$ cat config.mk
export PLATFORM = asap7
export DESIGN_NAME = pc_fetch_sequencer
export DESIGN_NICKNAME = d
export VERILOG_FILES = /design/src/rtl/pc_fetch_sequencer.sv
export SDC_FILE = /design/constraint.sdc
export NUM_CORES = 1
export LEC_CHECK = 0
export BUFFER_PORTS_ARGS = -buffer_cell BUFx4_ASAP7_75t_R
export CAP_MARGIN = 20
export CORE_MARGIN = 1
export CORE_UTILIZATION = 41
export CORNER = TC
export CTS_CLUSTER_DIAMETER = 40
export CTS_CLUSTER_SIZE = 16
export DETAILED_ROUTE_END_ITERATION = 12
export PLACE_DENSITY = 0.76
export SYNTH_ARGS = -nofsm -noshare
export SYNTH_HDL_FRONTEND = slang
export SYNTH_SLANG_ARGS = --single-unit
$ cat constraint.sdc
# times in ps, capacitances in fF
create_clock -name clk -period 320 [get_ports clk]
set_input_delay 32 -clock clk [delete_from_list [all_inputs] [get_ports clk]]
set_output_delay 32 -clock clk [all_outputs]
set_load 10 [all_outputs]
$ cat src/rtl/pc_fetch_sequencer.sv
// Purpose : owns the RV32 program counter, runs the single-outstanding imem
//           fetch handshake and picks the next PC when the presented
//           instruction retires.
// Latency : request in cycle n with same-cycle ack -> inst_valid in cycle n+1.
//           Zero-wait throughput is one instruction per 2 cycles.
// Backpressure: stall holds the presented instruction, the PC and any
//           redirect or trap request. imem_req stays up with a stable address
//           until imem_ack arrives.
//
// Ports:
//   clk, reset                     clock, async active-high reset
//   stall                          decode/execute not ready
//   redirect_valid, redirect_pc    branch/jump target for presented inst
//   trap_valid, trap_vector        exception/ecall and handler address
//   imem_req, imem_addr            fetch request and address (== pc)
//   imem_ack, imem_rdata           fetch response
//   inst_valid, inst, inst_pc      instruction presented to decode
//   pc                             current fetch PC
//   misalign_trap                  one-cycle pulse on misaligned redirect
module pc_fetch_sequencer #(
  parameter int               WIDTH        = 32,
  parameter logic [WIDTH-1:0] RESET_VECTOR = '0
) (
  input  logic             clk,
  input  logic             reset,
  input  logic             stall,
  input  logic             redirect_valid,
  input  logic [WIDTH-1:0] redirect_pc,
  input  logic             trap_valid,
  input  logic [WIDTH-1:0] trap_vector,
  output logic             imem_req,
  output logic [WIDTH-1:0] imem_addr,
  input  logic             imem_ack,
  input  logic [31:0]      imem_rdata,
  output logic             inst_valid,
  output logic [31:0]      inst,
  output logic [WIDTH-1:0] inst_pc,
  output logic [WIDTH-1:0] pc,
  output logic             misalign_trap
);

  typedef enum logic [1:0] {
    BOOT  = 2'd0,
    FETCH = 2'd1,
    ISSUE = 2'd2
  } state_t;

  state_t state;

  assign imem_addr = pc;

  // imem_req and inst_valid are registered copies of (state == FETCH) and
  // (state == ISSUE); they change on the same edges as the state register.
  always_ff @(posedge clk or posedge reset) begin
    if (reset) begin
      state         <= BOOT;
      pc            <= RESET_VECTOR;
      imem_req      <= 1'b0;
      inst_valid    <= 1'b0;
      misalign_trap <= 1'b0;
      inst          <= '0;
      inst_pc       <= '0;
    end else begin
      // misalign_trap is a pulse: it is only raised in the cycle
      // immediately following the retire that caused it.
      misalign_trap <= 1'b0;
      case (state)
        BOOT: begin
          // Any ack still in flight from before reset is dropped here.
          state    <= FETCH;
          imem_req <= 1'b1;
        end
        FETCH: begin
          if (imem_ack) begin
            inst       <= imem_rdata;
            inst_pc    <= pc;
            imem_req   <= 1'b0;
            inst_valid <= 1'b1;
            state      <= ISSUE;
          end
        end
        ISSUE: begin
          // Acks seen here are spurious; nothing is outstanding.
          if (!stall) begin
            inst_valid <= 1'b0;
            imem_req   <= 1'b1;
            state      <= FETCH;
            if (trap_valid) begin
              pc <= trap_vector;
            end else if (redirect_valid && (redirect_pc[1:0] != 2'b00)) begin
              pc            <= trap_vector;
              misalign_trap <= 1'b1;
            end else if (redirect_valid) begin
              pc <= redirect_pc;
            end else begin
              pc <= pc + WIDTH'(4);
            end
          end
        end
        default: begin
          state      <= BOOT;
          imem_req   <= 1'b0;
          inst_valid <= 1'b0;
        end
      endcase
    end
  end

endmodule

==> results of run 1 <==
## flip-flops by register name, summed over array words and instances, names as in the netlist
register / count
inst_pc: 32
inst: 32
misalign_trap: 1
state: 2
inst_valid: 1
imem_addr: 32
## through the flow
step	power, mW	setup TNS, ps	instance area [um2]	util	worst slack (ps)
after floorplan	2.33	-61.2	85.6	-	-11.1
after global placement	2.86	-25.5	111	0.572	-10.6
after detailed placement	2.87	-33.5	111	0.572	-12.6
after CTS	3.09	-22.4	114	0.588	-9.51
after global routing	3.16	-34.0	115	0.593	-13.6
final	3.08	-8.98	115	0.593	-5.08
## cell type report
type                            count  area, um2
Sequential cell                   100       37.9
Clock inverter                      5      0.889
Inverter                          106       4.67
Fill cell                        1025       78.8
Clock buffer                       11       1.33
Tap cell                          102       2.97
Multi-Input combinational cell    333       33.6
Tie cell                          100       4.37
Timing Repair Buffer              290       28.9
## cell usage after synthesis
master                   number
INVx1_ASAP7_75t_R           106
DFFASRHQNx1_ASAP7_75t_R     100
OA21x2_ASAP7_75t_R           87
BUFx2_ASAP7_75t_R            66
AO21x1_ASAP7_75t_R           51
OR2x2_ASAP7_75t_R            39
NAND2x1_ASAP7_75t_R          36
OR3x1_ASAP7_75t_R            30
OA211x2_ASAP7_75t_R          17
XNOR2x2_ASAP7_75t_R          15
AND3x1_ASAP7_75t_R            8
OAI21x1_ASAP7_75t_R           8
OR4x1_ASAP7_75t_R             7
AND2x2_ASAP7_75t_R            6
AO22x1_ASAP7_75t_R            6
AO221x1_ASAP7_75t_R           4
NOR2x1_ASAP7_75t_R            4
OR5x1_ASAP7_75t_R             4
XNOR2x1_ASAP7_75t_R           4
AO32x1_ASAP7_75t_R            2
BUFx3_ASAP7_75t_R             2
AOI21x1_ASAP7_75t_R           1
AOI22x1_ASAP7_75t_R           1
BUFx6f_ASAP7_75t_R            1
OA22x2_ASAP7_75t_R            1
OAI22x1_ASAP7_75t_R           1
TIEHIx1_ASAP7_75t_R           1
## kinds of logic (layout without fill, tap and decap cells)
logic type | Yosys count | after routing | share of synthesized area
AND/OR/NAND/NOR | 134 | 135 | 0.147
XOR/XNOR | 19 | 19 | 0.0383
flip-flops | 100 | 100 | 0.467
buffers and inverters | 175 | 412 | 0.120
other | 1 | 100 | 0.000539
AO/OA/AOI/OAI | 179 | 179 | 0.227
## critical path: cells and delay by family (launching register included)
family	cells	cell delay, ps
AO/OA/AOI/OAI	2	47
flip-flops	1	67
AND/OR/NAND/NOR	4	206
## power groups by stage
| stage | Sequential (mW) | Combinational (mW) | Clock (mW) |
|---|---|---|---|
| detailed placement | 0.733 | 2.14 | 0 |
| global placement | 0.729 | 2.13 | 0 |
| CTS | 0.718 | 2.14 | 0.222 |
| floorplan | 0.753 | 1.58 | 0 |
| global route | 0.728 | 2.20 | 0.232 |
| finish | 0.718 | 2.14 | 0.219 |
## what timing repair did
item                                    CTS  global route
pin swaps                                 2             3
setup buffers                             3             2
endpoints found under the setup margin    7             9
cloned                                    0             1
endpoints found under the hold margin    42             9
hold buffers                              7             9
## worst max-delay path by stage
stage | startpoint | endpoint | slack, ps
final | imem_addr[19] | imem_addr[31] | -5
after global routing | imem_addr[19] | imem_addr[31] | -14
after CTS | imem_addr[19] | imem_addr[31] | -10
after detailed placement | imem_addr[19] | imem_addr[31] | -13
after global placement | imem_addr[19] | imem_addr[31] | -11
after floorplan | imem_addr[3] | imem_addr[23] | -11
## layer usage
| layer | GRT usage | vias to the layer above | wire, um |
|---|---|---|---|
| M5 | 0.0439 | 0 | 142 |
| M2 | 0.233 | 3545 | 767 |
| M1 | - | 2493 | - |
| M4 | 0.0360 | 138 | 275 |
| M3 | 0.171 | 531 | 909 |
| M7 | 0 | - | 0 |
| M6 | 0 | 0 | 0 |
==> metrics.yaml, run 1 <==
outcome: "finished with violations"
violations_in_the_final_reports: "setup timing"
netlist.area_leader.share: 0.467
cp_slowest_cell: "DFFASRHQNx1_ASAP7_75t_R"
worst_r2r_path_depth: 6
clock_tree.root_cell: "BUFx4_ASAP7_75t_R"
wire_length_of_the_first_global_routing_pass_um: 3210
grt_overflow_total: 0
final_net_count: 1042
wl_per_cell_um: 2.00
p_leak_nw: 91.1
worstSetupStartpointType: "flip-flop"
die_w_um: 16.1
syn_inst: 608
first_global_vias: 6087
tritoncts: "done"
fp-row-count: 51
clockBufferDepth: 2
clk-insertion-delay-late_ps: 68
combPwrFrac: 0.695
power_density_nw_per_um2: 26800
max_freq_mhz: 3080
avgSynthCellArea_um2: 0.134
clk_pin_slew_ps: 33
mostFrequentLayoutCells: "BUFx4_ASAP7_75t_R (241), INVx1_ASAP7_75t_R (105), DFFASRHQNx1_ASAP7_75t_R (100), TIEHIx1_ASAP7_75t_R (100), OA21x2_ASAP7_75t_R (87)"
hp-class: "in -> async"
share_clk_of_total_power: 0.071
rsz0062_at_grt: "true"
netSwitchingFraction: 0.510
htree_num_levels: 3
die_height_um: 16.1
power.internal_mw: 1.51
rr_startpoint: "imem_addr[19]"
area_of_the_mapped_netlist_um2: 81.2
yosys.area.top_type: "DFFASRHQNx1_ASAP7_75t_R"
post-route-period-util: 1.02
top_level_ports: 233
period_needed_ps: 325
drv.max_cap_violation_count: 0
place.gp.congestion: 0.560
core_area_um2: 193
synth_sequential_area_ratio: 0.467
crit_path_max_incr_delay_ps: 67
reg2reg_setup_slack_ps: -5
layout-drive-gt1-share: 0.501
timing.hold.ws_ps: 0.790
syn_to_final_growth_pct: 41.1
crit_top_cell: "OR5x1_ASAP7_75t_R"
ant_nets_after_route: 0
vdd_ir_drop_max_v: 0.00712
required_ps: 383
post-place-cells: 1009
drcViolationCount: 0
grt_use_total: 0.0973
hold_viol_final: 0
netlist_top_cells_area: "DFFASRHQNx1_ASAP7_75t_R (47%), OA21x2_ASAP7_75t_R (11%), BUFx2_ASAP7_75t_R (5.9%)"
drt-vias-per-instance: 6.41
post_cts_resize_count: 0
layout_commonest_cell: "BUFx4_ASAP7_75t_R"
endpoint_kind: "flip-flop"
seqPwrFrac: 0.233
crit-reg2reg-capture: "imem_addr[31]"
max_slew_margin: 0.551
finalNonFillerCells: 1047
cts.sinks: 100
p_sw_mw: 1.57
flip_flop_and_latch_count_after_synthesis: 100
routed-via-count: 6707
drt_iter0_drc: 119
yosys_warnings: 1
slew_violations: 0
detailed_place_hpwl_um: 1580
insertedDiodeCount: 0
max_slew.worst_pin.slew_ps: 144
buffer_ports.inserted: 232
arrival_ps: 388
detail_route.wirelength_um: 2100
path_max_fanout: 6
grt_start_max_net_pins: 98
synth_cell_type_count: 27
initial_core_util: 0.420
design.die.area_um2: 258
drtPass1Iterations: 4
setup.worst_path.class: "reg -> reg"
timing.critical_path.cells: "OR5x1, OR5x1, OR3x1, OR4x1, AO221x1, OA21x2"
timing.final.setup_violations: 2
cts-buffers-inserted: 9
timing.clock.skew_ps: 5.90
finalWorstSetupSlack_ps: -5.08
Power figures use the tool's default switching activity.
==> inputs of run 2 (changes only) <==
Settings changed: PLACE_DENSITY 0.76 to 0.74, SETUP_SLACK_MARGIN set to 50.0.
Clock period 320 ps to 390 ps, I/O delays scaled along.
==> run 2 against run 1 <==
Compared with the run above:
- the run now ends clean
- cell area down 1.8%
- core utilization shrank 1.1 points
- non-clock buffer count decreased by 23
- setup slack better by 62 ps
- clock-buffer cell count is the same
- register-to-register slack improved by 62 ps
- hold slack worse by 0.31 ps
- critical endpoint is now imem_addr[28]
==> metrics.yaml, run 2 (synthesis gave the netlist of run 1 again) <==
insertedDiodeCount: 0
timing.critical_path.cells: "OR5x1, OR3x2, BUFx6f, OR4x1, XNOR2x1, AO21x1, OA211x2"
hp-class: "in -> async"
arrival_ps: 396
initial_core_util: 0.420
setup_total_negative_slack_ps: 0
post-route-period-util: 0.855
grt_overflow_total: 0
core_area_um2: 193
crit_family: "simple AND/OR/NAND/NOR gates"
max_freq_mhz: 3000
worst_r2r_path_depth: 7
layout_commonest_cell: "BUFx4_ASAP7_75t_R"
wire_length_of_the_first_global_routing_pass_um: 3100
finalNonFillerCells: 1023
drcViolationCount: 0
power_density_nw_per_um2: 22100
clock_tree.root_cell: "BUFx4_ASAP7_75t_R"
drt-vias-per-instance: 6.45
power.total_mw: 2.49
timing.clock.skew_ps: 6.30
layout-drive-gt1-share: 0.489
hold_viol_final: 0
crit_path_max_incr_delay_ps: 76
clockBufferDepth: 2
max_slew.worst_pin.slew_ps: 195
rr_startpoint: "imem_addr[12]"
drv.max_cap_violation_count: 0
design.die.area_um2: 258
tritoncts: "done"
clk-insertion-delay-late_ps: 68
cp_slowest_cell: "DFFASRHQNx1_ASAP7_75t_R"
path_max_fanout: 10
finalWorstSetupSlack_ps: 56.4
htree_num_levels: 3
fill_cells: 1027
mostFrequentLayoutCells: "BUFx4_ASAP7_75t_R (241), INVx1_ASAP7_75t_R (105), DFFASRHQNx1_ASAP7_75t_R (100), TIEHIx1_ASAP7_75t_R (100), OA21x2_ASAP7_75t_R (87)"
cts.sinks: 100
grt_use_total: 0.0943
p_leak_nw: 88.7
die_height_um: 16.1
reg2reg_setup_slack_ps: 56
required_ps: 452
routedLengthm2_um: 758
worstSetupStartpointType: "flip-flop"
buffer_ports.inserted: 232
first_global_vias: 5958
rsz0062_at_grt: "false"
fp-row-count: 51
setup.worst_path.class: "reg -> reg"
max_slew_margin: 0.389
critPathLaunch: "imem_addr[12]"
m4_length_um: 255
clk_pin_slew_ps: 30
period_needed_ps: 334
ant_nets_after_route: 0
cts-buffers-inserted: 9
outcome: "finished, final reports clean"
m3_wirelength_um: 877
slew_violations: 0
endpoint_kind: "flip-flop"
detail_route.wirelength_um: 2030
die_w_um: 16.1
dp_worst_setup_slack_ps: 37.1
vdd_ir_drop_max_v: 0.00553
timing.critical_path.buf_inv: 1
crit-reg2reg-capture: "imem_addr[28]"
drt_iter0_drc: 159
final_net_count: 1018
drtPass1Iterations: 4
wl_per_cell_um: 1.98
syn_to_final_growth_pct: 38.6
detailed_place_hpwl_um: 1540
post-place-cells: 992
routed-via-count: 6595
top_level_ports: 233
grt_start_max_net_pins: 65
timing.final.setup_violations: 0
place.gp.congestion: 0.552
run 2: cell types whose count changed in the layout (fill, tap and decap cells not counted), sizes merged:
| cell | before | now |
|---|---|---|
| BUF | 301 | 278 |
| OR3 | 31 | 30 |
run 2: area by class of cell:
| class | count | area (um2) | area share |
|---|---|---|---|
| Clock inverter | 5 | 0.904 | 0.00804 |
| Tap cell | 102 | 2.97 | 0.0264 |
| Tie cell | 100 | 4.37 | 0.0389 |
| Sequential cell | 100 | 37.9 | 0.337 |
| Timing Repair Buffer | 267 | 26.9 | 0.239 |
| Clock buffer | 11 | 1.30 | 0.0115 |
| Multi-Input combinational cell | 332 | 33.5 | 0.298 |
| Inverter | 106 | 4.67 | 0.0415 |
run 2: how the worst max path moves through the flow:
stage / to / cells past startpoint
after floorplan: imem_addr[23] / 7
after global placement: imem_addr[24] / 6
after detailed placement: imem_addr[31] / 6
after CTS: imem_addr[24] / 6
after global routing: imem_addr[17] / 7
final: imem_addr[28] / 7
run 2: what timing repair did:
| action | CTS | global route |
|---|---|---|
| endpoints found under the hold margin | 5 | 1 |
| setup endpoints to repair | 10 | 2 |
| pin swaps | 1 | 4 |
| cloned | 0 | 0 |
| gates resized for setup | 1 | 0 |
| setup buffers | 5 | 4 |
| hold buffers | 5 | 1 |
run 2: metrics by stage:
step                area (um2)  hold WS [ps]   util
CTS                        112          2.16  0.579
global route               112          5.46  0.582
floorplan                 85.5          45.0      -
detailed placement         109          70.1  0.564
global placement           109          69.6  0.564
finish                     112         0.482  0.582
run 2: power by group:
| group | switching (mW) | leakage, nW | internal (mW) |
|---|---|---|---|
| Clock | 0.109 | 2.21 | 0.0689 |
| Sequential | 0.0749 | 18.4 | 0.526 |
| Combinational | 1.09 | 68.1 | 0.618 |
| Total | 1.28 | 88.7 | 1.21 |
run 2: metal layers:
metal  vias to the layer above  part of all wire  global-route usage
M7                           -                 0                   0
M6                           0                 0                   0
M5                           2             0.068              0.0464
M4                         137              0.13              0.0383
M3                         503              0.43               0.166
M2                        3510              0.37               0.218
M1                        2443                 -                   -
run 2: worst register-to-register path, stage delays in order, from the launching register on:
cell and delay (ps):
DFFASRHQNx1_ASAP7_75t_R 76, OR5x1_ASAP7_75t_R 52, OR3x2_ASAP7_75t_R 54, BUFx6f_ASAP7_75t_R 28
OR4x1_ASAP7_75t_R 42, XNOR2x1_ASAP7_75t_R 23, AO21x1_ASAP7_75t_R 20, OA211x2_ASAP7_75t_R 34
==> inputs of run 3 (changes only) <==
Settings changed: CTS_CLUSTER_DIAMETER 40 to 20, REMOVE_ABC_BUFFERS set to 1.
==> run 3 against run 2 <==
Compared with the run above:
- flip-flop and latch count unchanged
- sequential share of layout area increased by 0.079 points
- hold slack improved by 4.1 ps
- core utilization decreased by 0.14 points
- maximum frequency decreased by 0.87%
- first-iteration DRC count decreased by 15%
- cell count decreased by 0.20%
==> metrics.yaml, run 3 (synthesis gave the netlist of run 1 again) <==
outcome: "finished, final reports clean"
core_area_um2: 193
post-place-cells: 991
rsz0062_at_grt: "false"
wl_per_cell_um: 2.08
die_w_um: 16.1
ant_nets_after_route: 0
clockBufferDepth: 2
path_max_fanout: 8
detail_route.wirelength_um: 2120
required_ps: 439
cts.sinks: 100
drcViolationCount: 0
max_slew.worst_pin.slew_ps: 193
max_slew_margin: 0.397
timing.final.setup_violations: 0
layout_commonest_cell: "BUFx4_ASAP7_75t_R"
arrival_ps: 386
detailed_place_hpwl_um: 1520
finalWorstSetupSlack_ps: 53.5
drv.max_cap_violation_count: 0
period_needed_ps: 337
crit_path_max_incr_delay_ps: 82
initial_core_util: 0.420
endpoint_kind: "flip-flop"
hold_viol_final: 0
grt_use_total: 0.0986
mostFrequentLayoutCells: "BUFx4_ASAP7_75t_R (241), INVx1_ASAP7_75t_R (105), DFFASRHQNx1_ASAP7_75t_R (100), TIEHIx1_ASAP7_75t_R (100), OA21x2_ASAP7_75t_R (87)"
routedLengthm2_um: 828
crit_top_cell: "OR4x1_ASAP7_75t_R"
max_freq_mhz: 2970
finalNonFillerCells: 1021
worstSetupStartpointType: "flip-flop"
drtPass1Iterations: 4
buffer_ports.inserted: 232
grt_overflow_total: 0
post-route-period-util: 0.863
timing.critical_path.buf_inv: 0
timing.hold.ws_ps: 4.57
timing.clock.skew_ps: 5.40
p_leak_nw: 88.2
cts-buffers-inserted: 9
layout-drive-gt1-share: 0.487
insertedDiodeCount: 0
htree_num_levels: 3
die_height_um: 16.1
power_density_nw_per_um2: 22200
power.total_mw: 2.50
vdd_ir_drop_max_v: 0.00507
timing.critical_path.cells: "OR4x1, OR3x2, OR4x1, XNOR2x2, AO21x1, OA211x2"
fp-row-count: 51
syn_to_final_growth_pct: 38.2
cp_slowest_cell: "DFFASRHQNx1_ASAP7_75t_R"
m3_wirelength_um: 933
wire_length_of_the_first_global_routing_pass_um: 3240
clk_pin_slew_ps: 31
tritoncts: "done"
clock_tree.root_cell: "BUFx4_ASAP7_75t_R"
drt-vias-per-instance: 6.46
m4_length_um: 275
first_global_vias: 6203
setup.worst_path.class: "reg -> reg"
clk-insertion-delay-late_ps: 67
fill_cells: 1057
grt_start_max_net_pins: 61
crit_family: "simple AND/OR/NAND/NOR gates"
maxUsedRoutingLayer: "M5"
place.gp.congestion: 0.554
dp_worst_setup_slack_ps: 21.8
drt_iter0_drc: 135
design.die.area_um2: 258
top_level_ports: 233
slew_violations: 0
final_net_count: 1016
hp-class: "in -> reg"
routed-via-count: 6599
==> run 3: timing repair <==
action,CTS,global route
hold endpoints to repair,5,0
gates cloned,1,0
hold buffers,5,0
gates resized for setup,2,0
setup endpoints to repair,17,5
pin swaps,2,4
setup buffers,3,5
==> run 3: final cells by class <==
| type | count | area [um2] | share of cell area |
|---|---|---|---|
| Sequential cell | 100 | 37.9 | 0.338 |
| Multi-Input combinational cell | 333 | 33.6 | 0.299 |
| Timing Repair Buffer | 264 | 26.7 | 0.238 |
| Inverter | 106 | 4.67 | 0.0416 |
| Tie cell | 100 | 4.37 | 0.0390 |
| Tap cell | 102 | 2.97 | 0.0265 |
| Clock buffer | 12 | 1.47 | 0.0131 |
| Clock inverter | 4 | 0.554 | 0.00494 |
==> run 3: worst paths after layout <==
check | from | end | slack (ps) | depth (start not counted)
min in group asynchronous | reset | inst[31] | 14 | 2
worst max register to register | imem_addr[7] | imem_addr[24] | 53 | 6
worst max-delay path | imem_addr[7] | imem_addr[24] | 53 | 6
worst min-delay path | imem_ack | state[0] | 5 | 3
max in group asynchronous | reset | inst_pc[13] | 268 | 3
worst min register to register | imem_addr[0] | inst_pc[0] | 69 | 2
==> run 3: per-stage QoR <==
stage | util | TNS, ps | cell area, um2
global placement | 0.564 | 0 | 109
finish | 0.580 | 0 | 112
floorplan | - | -10356 | 80.4
detailed placement | 0.564 | 0 | 109
CTS | 0.578 | 0 | 112
global route | 0.580 | 0 | 112
==> run 3: power breakdown <==
group / switching [mW] / internal (mW)
logic: 1.09 / 0.619
clock network: 0.105 / 0.0749
registers: 0.0796 / 0.527
==> run 3: metal layers <==
layer / vias to the layer above / GRT usage
M7: - / 0
M6: 0 / 0
M5: 0 / 0.0280
M4: 97 / 0.0497
M3: 479 / 0.179
M2: 3581 / 0.231
M1: 2442 / -
==> run 3: worst reg2reg max path: cells and delay by family (launching register included) <==
| kind | cells | stage delay (ps) |
|---|---|---|
| flops | 1 | 82 |
| xor+xnor | 1 | 32 |
| compound gates | 2 | 43 |
| simple gates | 3 | 161 |
